==> config.mk <==
export PLATFORM = asap7
export DESIGN_NAME = umi_rr_arbiter_flat
export DESIGN_NICKNAME = d
export VERILOG_FILES = /design/src/rtl/umi_rr_arbiter_if.sv /design/src/rtl/umi_rr_arbiter.sv /design/src/flat_wrapper.sv
export SDC_FILE = /design/constraint.sdc
export NUM_CORES = 1
export LEC_CHECK = 0
export BUFFER_PORTS_ARGS = -buffer_cell BUFx2_ASAP7_75t_R
export CAP_MARGIN = 20
export CELL_PAD_IN_SITES_DETAIL_PLACEMENT = 1
export CELL_PAD_IN_SITES_GLOBAL_PLACEMENT = 1
export CORE_AREA = 2 2 42.4 42.6
export CORNER = BC
export CTS_CLUSTER_DIAMETER = 40
export DETAILED_ROUTE_END_ITERATION = 10
export DIE_AREA = 0 0 44.4 44.6
export GPL_TIMING_DRIVEN = 0
export HOLD_SLACK_MARGIN = 5.0
export PLACE_DENSITY = 0.8
export RECOVER_POWER = 25
export SLEW_MARGIN = 20
export SYNTH_ARGS = -nofsm -noshare
export SYNTH_HDL_FRONTEND = slang
export SYNTH_SLANG_ARGS = --single-unit
==> constraint.sdc <==
# times in ps, capacitances in fF
create_clock -name clk -period 387 [get_ports clk]
set_input_delay 116.1 -clock clk [delete_from_list [all_inputs] [get_ports clk]]
set_output_delay 116.1 -clock clk [all_outputs]
set_load 5 [all_outputs]
==> src/rtl/umi_rr_arbiter_if.sv <==
// Bundles the requester-side and downstream-side signals of the round-robin arbiter.
// slave = arbiter view, master = requesters plus downstream sink.
interface umi_rr_arbiter_if #(
    parameter int N  = 4,
    parameter int DW = 256,
    parameter int SW = (N > 1) ? $clog2(N) : 1
);
    logic [N*DW-1:0] in_packet;
    logic [N-1:0]    in_valid;
    logic [N-1:0]    in_ready;
    logic [N-1:0]    enable;
    logic [DW-1:0]   out_packet;
    logic            out_valid;
    logic            out_ready;
    logic [SW-1:0]   out_src;
    logic [SW-1:0]   grant_ptr;

    modport slave (
        input  in_packet, in_valid, enable, out_ready,
        output in_ready, out_packet, out_valid, out_src, grant_ptr
    );

    modport master (
        output in_packet, in_valid, enable, out_ready,
        input  in_ready, out_packet, out_valid, out_src, grant_ptr
    );
endinterface

==> src/rtl/umi_rr_arbiter.sv <==
// Round-robin N:1 UMI packet arbiter feeding a single registered output stage.
// Latency: 1 cycle from accept to out_valid; one packet per cycle sustained.
// Backpressure: !out_ready with a held packet blocks all in_ready; draining reloads same edge.
module umi_rr_arbiter #(
    parameter int N  = 4,
    parameter int DW = 256,
    parameter int SW = (N > 1) ? $clog2(N) : 1
) (
    input  logic            clk,
    input  logic            nreset,
    umi_rr_arbiter_if.slave bus
);
    logic [N-1:0]  req;
    logic          load;
    logic          found;
    logic [SW-1:0] sel;
    logic [DW-1:0] win_pkt;

    logic          out_valid_q;
    logic [DW-1:0] out_packet_q;
    logic [SW-1:0] out_src_q;
    logic [SW-1:0] grant_ptr_q;

    assign req  = bus.in_valid & bus.enable;
    // nreset gates load so no in_ready pulse can escape while reset is held
    assign load = nreset && (|req) && (!out_valid_q || bus.out_ready);

    always_comb begin : pick
        int idx;
        found   = 1'b0;
        sel     = '0;
        win_pkt = '0;
        idx     = 0;
        for (int k = 0; k < N; k++) begin
            idx = int'(grant_ptr_q) + k;
            if (idx >= N) begin
                idx = idx - N;
            end
            if (!found && req[idx]) begin
                found   = 1'b1;
                sel     = SW'(idx);
                win_pkt = bus.in_packet[idx*DW +: DW];
            end
        end
    end

    always_comb begin
        bus.in_ready = '0;
        for (int i = 0; i < N; i++) begin
            bus.in_ready[i] = load && (sel == SW'(i));
        end
    end

    always_ff @(posedge clk or negedge nreset) begin
        if (!nreset) begin
            out_valid_q  <= 1'b0;
            out_packet_q <= '0;
            out_src_q    <= '0;
            grant_ptr_q  <= '0;
        end else if (load) begin
            out_valid_q  <= 1'b1;
            out_packet_q <= win_pkt;
            out_src_q    <= sel;
            grant_ptr_q  <= (int'(sel) == N - 1) ? '0 : sel + SW'(1);
        end else if (bus.out_ready) begin
            out_valid_q  <= 1'b0;
        end
    end

    assign bus.out_valid  = out_valid_q;
    assign bus.out_packet = out_packet_q;
    assign bus.out_src    = out_src_q;
    assign bus.grant_ptr  = grant_ptr_q;
endmodule

==> src/flat_wrapper.sv <==
// flat-port wrapper written by rule: the top's interface ports become plain ports
module umi_rr_arbiter_flat 
#(
    parameter int N  = 4,
    parameter int DW = 256,
    parameter int SW = (N > 1) ? $clog2(N) : 1
)
  (clk, nreset, bus_in_packet, bus_in_valid, bus_enable, bus_out_ready, bus_in_ready, bus_out_packet, bus_out_valid, bus_out_src, bus_grant_ptr);
  umi_rr_arbiter_if #(.N(N), .DW(DW), .SW(SW)) bus_i ();
  input  logic clk;
  input  logic nreset;
  input wire logic [$bits(bus_i.in_packet)-1:0] bus_in_packet;
  input wire logic [$bits(bus_i.in_valid)-1:0] bus_in_valid;
  input wire logic [$bits(bus_i.enable)-1:0] bus_enable;
  input wire logic [$bits(bus_i.out_ready)-1:0] bus_out_ready;
  output wire logic [$bits(bus_i.in_ready)-1:0] bus_in_ready;
  output wire logic [$bits(bus_i.out_packet)-1:0] bus_out_packet;
  output wire logic [$bits(bus_i.out_valid)-1:0] bus_out_valid;
  output wire logic [$bits(bus_i.out_src)-1:0] bus_out_src;
  output wire logic [$bits(bus_i.grant_ptr)-1:0] bus_grant_ptr;
  assign bus_i.in_packet = bus_in_packet;
  assign bus_i.in_valid = bus_in_valid;
  assign bus_i.enable = bus_enable;
  assign bus_i.out_ready = bus_out_ready;
  assign bus_in_ready = bus_i.in_ready;
  assign bus_out_packet = bus_i.out_packet;
  assign bus_out_valid = bus_i.out_valid;
  assign bus_out_src = bus_i.out_src;
  assign bus_grant_ptr = bus_i.grant_ptr;
  umi_rr_arbiter #(.N(N), .DW(DW), .SW(SW)) u_core (.clk(clk), .nreset(nreset), .bus(bus_i));
endmodule
-- Word-level counts from Yosys, hierarchy flattened
Cells that the tools add are included.
- word-level logic and storage cells: 76
- output and inout bits: 265
- flip-flop bits (word level): 261
- shift-type cells: 4
- muxes and demuxes: 30
- bitwise gates (word level): 1
- equal/unequal tests: 4
- $lt $le $gt $ge: 8
- reductions and logical operators: 17
- add/subtract/negate cells: 8
- operator list (operator ; number):
    1024-bit by 32-bit variable part select with 256-bit output ; 4
    256-bit two-way mux ; 4
    32-bit by 4-bit < comparator with 1-bit output (second input constant) ; 4
    32-bit two-way mux ; 4
    32-bit by 4-bit greater-or-equal comparator with 1-bit output (second input constant) ; 3
    32-bit by 4-bit subtractor with 32-bit output (second input constant) ; 3
    1-bit two-way mux ; 13
    2-bit two-way mux ; 5
    1-bit logical AND ; 9
    1-bit binary-select mux with 2-bit select ; 4
    2-bit by 2-bit adder with 3-bit output (second input constant) ; 2
    4-bit AND ; 1
    2-bit by 1-bit == test with 1-bit output (second input constant) ; 2
    2-bit == test (second input constant) ; 2
    1-bit logical NOT ; 4
    4-bit OR reduction ; 1
    2-bit by 3-bit subtractor with 4-bit output (second input constant) ; 1
    2-bit by 1-bit adder with 3-bit output (second input constant) ; 1
    2-bit by 3-bit greater-or-equal comparator with 1-bit output (second input constant) ; 1
    2-bit by 1-bit adder with 2-bit output (second input constant) ; 1
    2-bit logical NOT ; 1
    2-bit nonzero test ; 1
    1-bit logical OR ; 1

-- Longest topological paths before layout
Gate-level depths: netlist of the first run.
- depth after elaboration: 17
- gate-level depth with buffers: 10
- depth with buffers taken out: 6

-- Worst setup path after synthesis of the first run
No wires, ideal clock.
- path kind: input -> output
- from: input port bus_in_valid[3]
- to: output port bus_in_ready[1]
- stages on the path: 7
- arrival: 249.9 ps
- slack: 21.0 ps
- cell sequence: AND2x2 > OA31x2 > OA21x2 > BUFx2 > BUFx2 > NAND2x1 > NOR2x1
- word-level cells in the longest chain between the ends: 16
- elaborated cells on any way between the ends: 31
- classes of those cells: 1 x eq/ne; 19 x mux; 1 x bitwise; 10 x reduce/logical
- RTL lines (element ; RTL line ; RTL):
    from (decl) ; flat_wrapper.sv:13 ; input wire logic [$bits(bus_i.in_valid)-1:0] bus_in_valid;
    4-bit AND * ; umi_rr_arbiter.sv:24 ; assign req = bus.in_valid & bus.enable;
    1-bit binary-select mux with 2-bit select ; umi_rr_arbiter.sv:39 ; if (!found && req[idx]) begin
    1-bit two-way mux (not written as such) (2 in a row) ; umi_rr_arbiter.sv:39 ;
    1-bit two-way mux ; umi_rr_arbiter.sv:39 ;
    1-bit logical NOT ; umi_rr_arbiter.sv:39 ;
    1-bit logical AND ; umi_rr_arbiter.sv:39 ;
    1-bit two-way mux ; umi_rr_arbiter.sv:39 ;
    1-bit logical NOT ; umi_rr_arbiter.sv:39 ;
    1-bit logical AND ; umi_rr_arbiter.sv:39 ;
    1-bit two-way mux ; umi_rr_arbiter.sv:39 ;
    1-bit logical NOT ; umi_rr_arbiter.sv:39 ;
    1-bit logical AND ; umi_rr_arbiter.sv:39 ;
    2-bit two-way mux ; umi_rr_arbiter.sv:39 ;
    2-bit by 1-bit == test with 1-bit output ; umi_rr_arbiter.sv:50 ; bus.in_ready[i] = load && (sel == SW'(i));
    1-bit logical AND * ; umi_rr_arbiter.sv:50 ;
    to (decl) ; flat_wrapper.sv:16 ; output wire logic [$bits(bus_i.in_ready)-1:0] bus_in_ready;
Every way passes the cells marked *; elsewhere a longest branch is shown, timed or not. The select of a mux whose other input is x is not followed.

-- Worst setup path in the final report of the first run
- from: input port bus_in_valid[0]
- to: output port bus_in_ready[2]
- word-level cells in the longest chain between the ends: 16
- elaborated cells on any way between the ends: 31
- classes of those cells: 1 x eq/ne; 19 x mux; 1 x bitwise; 10 x reduce/logical
- RTL lines (element ; RTL line):
    4-bit AND * ; umi_rr_arbiter.sv:24
    1-bit binary-select mux with 2-bit select ; umi_rr_arbiter.sv:39
    1-bit two-way mux (not written as such) (2 in a row) ; umi_rr_arbiter.sv:39
    1-bit two-way mux ; umi_rr_arbiter.sv:39
    1-bit logical NOT ; umi_rr_arbiter.sv:39
    1-bit logical AND ; umi_rr_arbiter.sv:39
    1-bit two-way mux ; umi_rr_arbiter.sv:39
    1-bit logical NOT ; umi_rr_arbiter.sv:39
    1-bit logical AND ; umi_rr_arbiter.sv:39
    1-bit two-way mux ; umi_rr_arbiter.sv:39
    1-bit logical NOT ; umi_rr_arbiter.sv:39
    1-bit logical AND ; umi_rr_arbiter.sv:39
    2-bit two-way mux ; umi_rr_arbiter.sv:39
    2-bit == test ; umi_rr_arbiter.sv:50
    1-bit logical AND * ; umi_rr_arbiter.sv:50
Marked as above.

==> results, run 1 <==
- Routability-driven placement finished with a final weighted congestion of 0.659.
- The cell type group with the largest total delay on the critical path is buffers and inverters.
- The delay of the slowest cell on the worst path is 23 ps.
- The initial core utilization is 0.335.
- The prevailing post-synth register cell is DFFASRHQNx1.
- For the pin with the worst max-slew slack, the measured transition is 213 ps.
- The detailed router put a total of 9.14 mm of wire on M2.
- The register area is 98.9 um2.
- The biggest area contributor in the post-synthesis netlist is AO21x1.
- The power per unit of standard cell area is 16,900 nW/um2.
- The average footprint of a synthesized cell is 0.109 um2.
- Among all stages on the critical path, the largest delay is contributed by OA31x2.
- TritonCTS created 20 clock buffers.
- The vertical die dimension is 44.6 um.
- The TritonCTS clock tree is built.
- The share of synthesized flip-flops with an asynchronous set or reset is 1.00.
- The design internal power is 0.00587 W.
- The instance count after placement with tap cells included is 6,906.
- Across the run, the number of max-cap violations was 0.
- The worst clock skew is 8.33 ps.
- The number of antenna cells inserted is 0.
- The sequential fraction of design power is 0.146.
- Detailed placement ended at an HPWL of 24.0 mm.
- The count of buffers from port buffering is 1,299.
- The largest fanout on the critical path is 4.
- The post-detailed-route DRC marker count is 0.
- After floorplanning, the core was sized to cover 1620 um2.
- The worst-case clock buffer depth is 3.
- The number of buffers and inverters on the critical path is 4.
- Traced cell by cell, the critical path runs through BUFx4f, AO22x2, OA31x2, BUFx3, OAI21x1, BUFx6f, NOR2x2, AND2x4, BUFx6f.
- In this run the number of H-tree levels came out at 1.
- Summing over every cut layer, the via total after detailed routing is 59,600.
- The count of final max-slew check failures is 0.
- Data on the critical path is required at its endpoint by 271 ps.
- For this run, the top clock speed supported by timing is 2.62 GHz.
- Setup violations remaining at the end of the flow were counted as 0.
- The commonest cells after synthesis are AO21x1, AND2x2, NOR2x1.
- STA classifies the critical path endpoint as an output port.
- The total I/O pin count is 1,300.
- The number of non-filler instances in the completed layout is 6,956.
- VDD sags by at most 0.00432 V.
- In the finished design, the share of the clock period the worst path needs comes to 0.988.
- The final-stage net count is 7,605.
- The overall fraction of global-route tracks in use is 0.169.
- The mean number of vias per cell is 8.57.
- The run finished with clean final reports.
- The clock slew seen by the registers of the worst setup and hold paths is 15 ps.
- The detail route stage leaves a number of antenna-violating nets equal to 0.
- The overall die area is 1980 um2.
- For this run, the number of Yosys warnings is 1.
- For this run the aggregate overflow at the end of global routing stands at 0.
- Summed over all nets, wire length on M3 after detailed routing comes to 13.4 mm.
- After routing, the total negative slack on setup checks comes to 0 ps.
- The first detailed-routing pass took 8 iterations.
- The clock network power share is 0.095.
- The critical path runs through a total of 9 cells.
- The portion of the post-synthesis area used by sequential elements is 0.182.
- The worst pin sits at a relative slew slack of 0.335.
- After the first detailed-routing iteration, the DRC count stood at 1,446.
- Yosys attributes the largest share of cell area to AO21x1, DFFASRHQNx1, AND2x2.
- The die width is 44.4 um.
- The total area of multi-input combinational cells is 395 um2.
- The floorplan has 149 rows.
- The number of buffers inserted by hold repair at cts is 0.
- The most common cell in the synthesized netlist is AO21x1.
- The tightest min-delay check is of the input port to asynchronous set/reset pin type.
- The leakage power of the design is 371 nW.
- The end-of-flow core utilization is 0.415.
- The classification of the worst setup path is input port to output port.
- The total count of hold-check failures in the final report is 0.
- The switching power summed over all nets is 0.00551 W.
- The switching share of power is 0.484.
- The first global-routing pass estimated 39.5 mm of wire.
- Wire segments on M4 add up to 5.04 mm in the final route.
- For the worst setup path, the data arrival time is 266 ps.
- The clock tree root driver cell is BUFx8.
- Setup slack closes at 4.83 ps.
- After detailed routing, the average wire length per cell comes to 4.26 um.
- The portion of synthesized cell area occupied by the leading cell type is 0.206.
- The startpoint class of the critical path is an input port.
- Synthesis instantiated 32 different standard cells from the library.
- The portion of total power attributed to combinational logic is 0.759.
- In the final layout, the share of cells above drive strength 1 is 0.486.
- Relative to the synthesized area, the layout overhead comes to 24.0%.
- The flip-flop and latch count after synthesis is 261.
- The worst slack at placement is -116 ps.
- The total length of routed wires is 29.7 mm.
- The number of cell instances on the worst register-to-register path is 10.
- The final-layout fill cell count is 11,600.
- The number of global-route vias before repair was 53,800.
- Counting stages on the worst path, the most repeated cell is BUFx6f.
- The mapped cell area is 544 um2.
- Counting every instance in the synthesized netlist gives 4,971.
- The routed design could run at a clock period as short as 382 ps.
- The pin count of the biggest net entering global routing is 76.
- The later-pin clock latency in the skew report is 75 ps.
- The clock net sink count is 261.
==> cells by family after synthesis <==
group,count (synthesis),share of synthesized area
DFF,261,0.182
other,1,0.0000804
buffers and inverters,777,0.0927
AOI/OAI and AO/OA,2335,0.468
and+or+nand+nor,1597,0.257
==> final cells by class <==
cell class / instances / share of cell area
Buffer: 499 / 0.0568
Clock buffer: 33 / 0.0126
Clock inverter: 2 / 0.000238
Inverter: 264 / 0.0173
Multi-Input combinational cell: 3932 / 0.585
Sequential cell: 261 / 0.147
Tap cell: 373 / 0.0161
Tie cell: 261 / 0.0169
Timing Repair Buffer: 1331 / 0.148
==> path summary, 6_finish.rpt <==
path                                                             start                                endpoint  slack (ps)
min in group clk                u_core.bus.out_packet[188]$_DFFE_PN0P_  u_core.bus.out_packet[188]$_DFFE_PN0P_          49
worst max-delay path                                   bus_in_valid[0]                         bus_in_ready[2]           5
worst min register to register  u_core.bus.out_packet[188]$_DFFE_PN0P_  u_core.bus.out_packet[188]$_DFFE_PN0P_          49
worst min-delay path                                            nreset  u_core.bus.out_packet[236]$_DFFE_PN0P_          34
max in group asynchronous                                       nreset  u_core.bus.out_packet[175]$_DFFE_PN0P_         196
worst max register to register     u_core.bus.grant_ptr[0]$_DFFE_PN0P_  u_core.bus.out_packet[194]$_DFFE_PN0P_          42
==> routing by layer <==
metal  track usage  share of wire  vias to the layer above
M7               0              0                        -
M3           0.333           0.45                     5666
M4           0.102           0.17                     1051
M6               0       0.000067                        2
M2           0.330           0.31                    32400
M1               -              -                    20500
M5          0.0667          0.070                        8
==> through the flow <==
| stage | instance area [um2] | hold slack [ps] | power [W] |
|---|---|---|---|
| 3_5_place_dp | 662 | 48.9 | 0.0102 |
| 2_1_floorplan | 555 | 62.9 | 0.00814 |
| 4_1_cts | 673 | 24.9 | 0.0113 |
| 5_1_grt | 674 | 30.4 | 0.0117 |
| 6_report | 674 | 33.9 | 0.0114 |
| 3_3_place_gp | 661 | 48.4 | 0.0101 |
==> registers in the layout, indices dropped and copies added, names as in the netlist <==
name,flops
u_core.bus.grant_ptr,2
u_core.bus.out_packet,256
u_core.bus.out_valid,1
u_core.bus.out_src,2
==> power groups by stage <==
stage / clock, W / sequential [W] / combinational [W]
floorplan: 0 / 0.00168 / 0.00646
global placement: 0 / 0.00171 / 0.00841
detailed placement: 0 / 0.00169 / 0.00850
CTS: 0.00108 / 0.00167 / 0.00855
global route: 0.00111 / 0.00168 / 0.00887
finish: 0.00108 / 0.00167 / 0.00864
==> layout by cell type, fill, tap and decap left out, drive strengths merged <==
| master | netlist | final |
|---|---|---|
| BUF | 513 | 1863 |
| AO21 | 1281 | 1281 |
| AND2 | 1049 | 1049 |
| NOR2 | 513 | 513 |
| INV | 264 | 266 |
| DFFASRHQN | 261 | 261 |
| TIEHI | 1 | 261 |
| AOI21 | 259 | 259 |
| AO22 | 258 | 258 |
| AO221 | 254 | 254 |
| OA22 | 249 | 249 |
| OA211 | 17 | 17 |
| NAND2 | 12 | 12 |
| OR2 | 8 | 8 |
| AO31 | 7 | 7 |
| OR4 | 7 | 7 |
| AND3 | 5 | 5 |
| AOI22 | 2 | 2 |
| OAI21 | 2 | 2 |
| OA21 | 2 | 2 |
| AND4 | 2 | 2 |
| AO32 | 2 | 2 |
| OA31 | 1 | 1 |
| AOI221 | 1 | 1 |
| OR3 | 1 | 1 |
==> repair_timing <==
action / 4_1_cts / 5_1_grt
gates cloned: 5 / 0
resized for setup: 48 / 18
setup buffers: 15 / 9
endpoints found under the setup margin: 6 / 4
pin swaps: 5 / 8
hold endpoints to repair: 0 / 0
==> worst register-to-register path: cells and delay by family, from the launching register on <==
kind	cells	stage delay, ps
AOI/OAI and AO/OA	4	111
DFF	1	47
buffers and inverters	4	134
and+or+nand+nor	2	37
Note: power is estimated with default switching activity, not from simulation.
==> run 2: changes to the inputs <==
--- a/config.mk
+++ b/config.mk
@@ -5,18 +5,19 @@
 export SDC_FILE = /design/constraint.sdc
 export NUM_CORES = 1
 export LEC_CHECK = 0
-export BUFFER_PORTS_ARGS = -buffer_cell BUFx2_ASAP7_75t_R
 export CAP_MARGIN = 20
 export CELL_PAD_IN_SITES_DETAIL_PLACEMENT = 1
 export CELL_PAD_IN_SITES_GLOBAL_PLACEMENT = 1
-export CORE_AREA = 2 2 42.4 42.6
+export CORE_ASPECT_RATIO = 0.5
+export CORE_MARGIN = 2
+export CORE_UTILIZATION = 25
 export CORNER = BC
 export CTS_CLUSTER_DIAMETER = 40
 export DETAILED_ROUTE_END_ITERATION = 10
-export DIE_AREA = 0 0 44.4 44.6
+export DONT_BUFFER_PORTS = 1
 export GPL_TIMING_DRIVEN = 0
 export HOLD_SLACK_MARGIN = 5.0
-export PLACE_DENSITY = 0.8
+export PLACE_DENSITY = 0.58
 export RECOVER_POWER = 25
 export SLEW_MARGIN = 20
 export SYNTH_ARGS = -nofsm -noshare
==> results, run 2 (synthesis results as in run 1) <==
- The flow ran to the end, but the final reports show violations.
- The checks that failed: max-slew violations, negative setup slack.
- The worst clock skew is 13.5 ps (+5.19 ps).
- The M3 layer usage reported by global route is 0.231 (-0.102).
- The core region area is 2150 um2 (+33%).
- The end-of-flow core utilization came to 0.269 (-0.147).
- The library cell used most frequently in the layout, excluding fill and tap cells, is AO21x1.
- The worst slack at placement is -76.5 ps (+39.1 ps).
- The post-detailed-route DRC marker count is 0 (unchanged).
- The final-layout fill cell count came to 12,100 (+4.5%).
- The layout cell share with drive strength beyond 1 is 0.359 (-0.128).
- The maximum clock frequency is 2.25 GHz (-14%).
- The clock slew seen by the registers of the worst setup and hold paths is 14 ps (about the same).
- The growth of design area from synthesis to finish is 6.41%.
- In the layout the commonest cells are AO21x1, AND2x2, NOR2x1, BUFx2, INVx1.
- The vertical die dimension is 37.0 um (-17%).
- The final weighted congestion of routability-driven global placement was 0.678 (+3.0%).
- The share of the clock period used by the worst path after layout is 1.15 (+0.160).
- The normalized max-slew margin came to -0.142 (-0.478).
- The count of final max-slew check failures is 45 (+45).
- The flip-flop count of the largest register after layout is 256 (unchanged).
- The pin count of the biggest net entering global routing is 100 (+32%).
- The number of global-route vias before repair is 46,900 (-13%).
- The total overflow reported by the global router is 0 (unchanged).
- The number of antenna cells inserted is 0 (unchanged).
- The leakage power of the design is 313 nW (-16%).
- The data arrival time of the critical path is 328 ps (+62 ps).
- STA classifies the critical path startpoint as an input port.
- The most used routing layer in global routing is M2.
- The time the worst path needs with I/O delays and setup is 444 ps (+61.8 ps).
- The power per unit of standard cell area is 18,900 nW/um2 (+12%).
- The total length of routed wires is 33.3 mm (+12%).
- The worst path setup slack after routing is -56.9 ps (-61.8 ps).
- The M2 usage in global routing came to 0.242 (-0.0880).
- The routed via count is 52,600 (-12%).
- The slew at the pin with the worst max-slew slack is 366 ps (+153 ps).
- The overall die area is 2590 um2 (+31%).
- The classification of the worst setup path is input port to output port.
- The total count of hold-check failures in the final report came to 0 (unchanged).
- The routing usage on M4 is 0.120 (+0.0180).
- The deepest level of the CTS H-tree is 1 (unchanged).
- The overall fraction of global-route tracks in use is 0.146 (-0.0235).
- The number of setup violations in the final report is 4 (+4).
- Setup repair after global routing could not meet its margin everywhere.
- The final-stage net count is 6,296 (-17%).
- The cell row count is 121 (-19%).
- The mean number of vias per cell was 9.33 (+8.8%).
- The number of cell instances on the worst register-to-register path is 9 (-1).
- The total I/O pin count is 1,300 (unchanged).
- The required time at the endpoint of the critical path is 271 ps (about the same).
- The worst-case clock buffer depth is 3 (unchanged).
- The maximum resistive drop on vdd is 0.00478 V (+11%).
- The later-pin clock latency in the skew report is 75 ps (about the same).
- The mean routed wirelength per cell came to 5.91 um (+39%).
- The first-pass iteration count of the detailed router was 7 (-1).
- The path class of the tightest hold or removal check is input port to asynchronous set/reset pin.
- The clock net sink count was 261 (unchanged).
- The max-capacitance violation count is 0 (unchanged).
- The global-route wire length before repair came to 42.0 mm (+6.2%).
- The largest fanout on the critical path was 99 (+95).
- TritonCTS built the clock tree.
- The die width is 70.0 um (+58%).
- The initial core utilization is 0.253 (-0.0824).
- The number of nets with antenna violations after detailed routing is 0 (unchanged).
- The worst setup path is captured at an output port.
- The first-iteration detailed-routing DRC count is 1,457 (+0.76%).
- The total clock buffers created by CTS came to 19 (-5.0%).
- The count of buffers from port buffering is 0 (-100%).
- The HPWL after detailed placement is 27.9 mm (+16%).
- In this run the clock root is driven by a BUFx16f.
[run 2: changes by cell type in the layout (fill, tap and decap cells not counted), moves of 2 or more]
cell | previous run | this run
BUFx2 | 1735 | 449
BUFx16f | 22 | 5
BUFx24 | 0 | 16
BUFx8 | 13 | 2
BUFx3 | 57 | 48
BUFx6f | 12 | 6
BUFx12 | 5 | 1
INVx5 | 0 | 3
BUFx4f | 15 | 13
CKINVDCx5p33 | 0 | 2
INVx4 | 2 | 4
[run 2: what timing repair did]
action,4_1_cts,5_1_grt
pin swaps,3,0
hold endpoints to repair,0,0
setup endpoints to repair,6,4
setup buffers,12,0
hold buffers,0,0
gates resized for setup,31,0
[run 2: worst paths after layout]
kind	start	end	slack, ps
min in group clk	bus_out_ready	u_core.bus.out_valid$_DFFE_PN0P_	45
min	nreset	u_core.bus.out_packet[68]$_DFFE_PN0P_	23
max in group asynchronous	nreset	u_core.bus.out_packet[205]$_DFFE_PN0P_	92
min reg2reg	u_core.bus.out_packet[153]$_DFFE_PN0P_	u_core.bus.out_packet[153]$_DFFE_PN0P_	66
max reg2reg	u_core.bus.grant_ptr[0]$_DFFE_PN0P_	u_core.bus.out_packet[227]$_DFFE_PN0P_	50
max	nreset	bus_in_ready[1]	-57
[run 2: where the power goes]
| part | switching [W] | total, W | internal (W) |
|---|---|---|---|
| Combinational | 0.00491 | 0.00810 | 0.00320 |
| Sequential | 0.000113 | 0.00166 | 0.00155 |
| Clock | 0.000496 | 0.00118 | 0.000687 |
| Total | 0.00552 | 0.0110 | 0.00543 |
[run 2: per-stage QoR]
step                      cells  power [W]  cell area (um2)  setup TNS [ps]  hold slack [ps]
after floorplan            5231    0.00814              555               0             62.9
after global placement     5596    0.00972              566          -21505             65.4
after detailed placement   5598    0.00975              566            -261             66.0
after CTS                  5636     0.0110              578           -82.2             6.74
after global routing       5638     0.0113              579            -200             19.3
final                      5638     0.0110              579            -213             23.1
[run 2: area by class of cell]
type | count | area (um2) | area share
multi-input combinational | 3932 | 395 | 0.682
inverter | 264 | 11.6 | 0.0200
tap | 365 | 10.6 | 0.0184
clock buffer | 22 | 8.54 | 0.0148
clock inverter | 11 | 1.97 | 0.00340
sequential | 261 | 98.9 | 0.171
buffer | 506 | 39.0 | 0.0674
tie | 261 | 11.4 | 0.0197
timing repair buffer | 16 | 1.84 | 0.00318
[run 2: critical path, cell delays in order]
cell     delay (ps)
OA31x2           64
OA21x2           27
BUFx6f           19
NAND2x1          14
NOR2x2           18
[run 2: routing by layer]
metal	vias to the layer above	wire [um]
M7	-	11
M6	18	140
M5	38	5940
M4	1566	5680
M3	4327	12000
M2	28800	9530
M1	17900	-
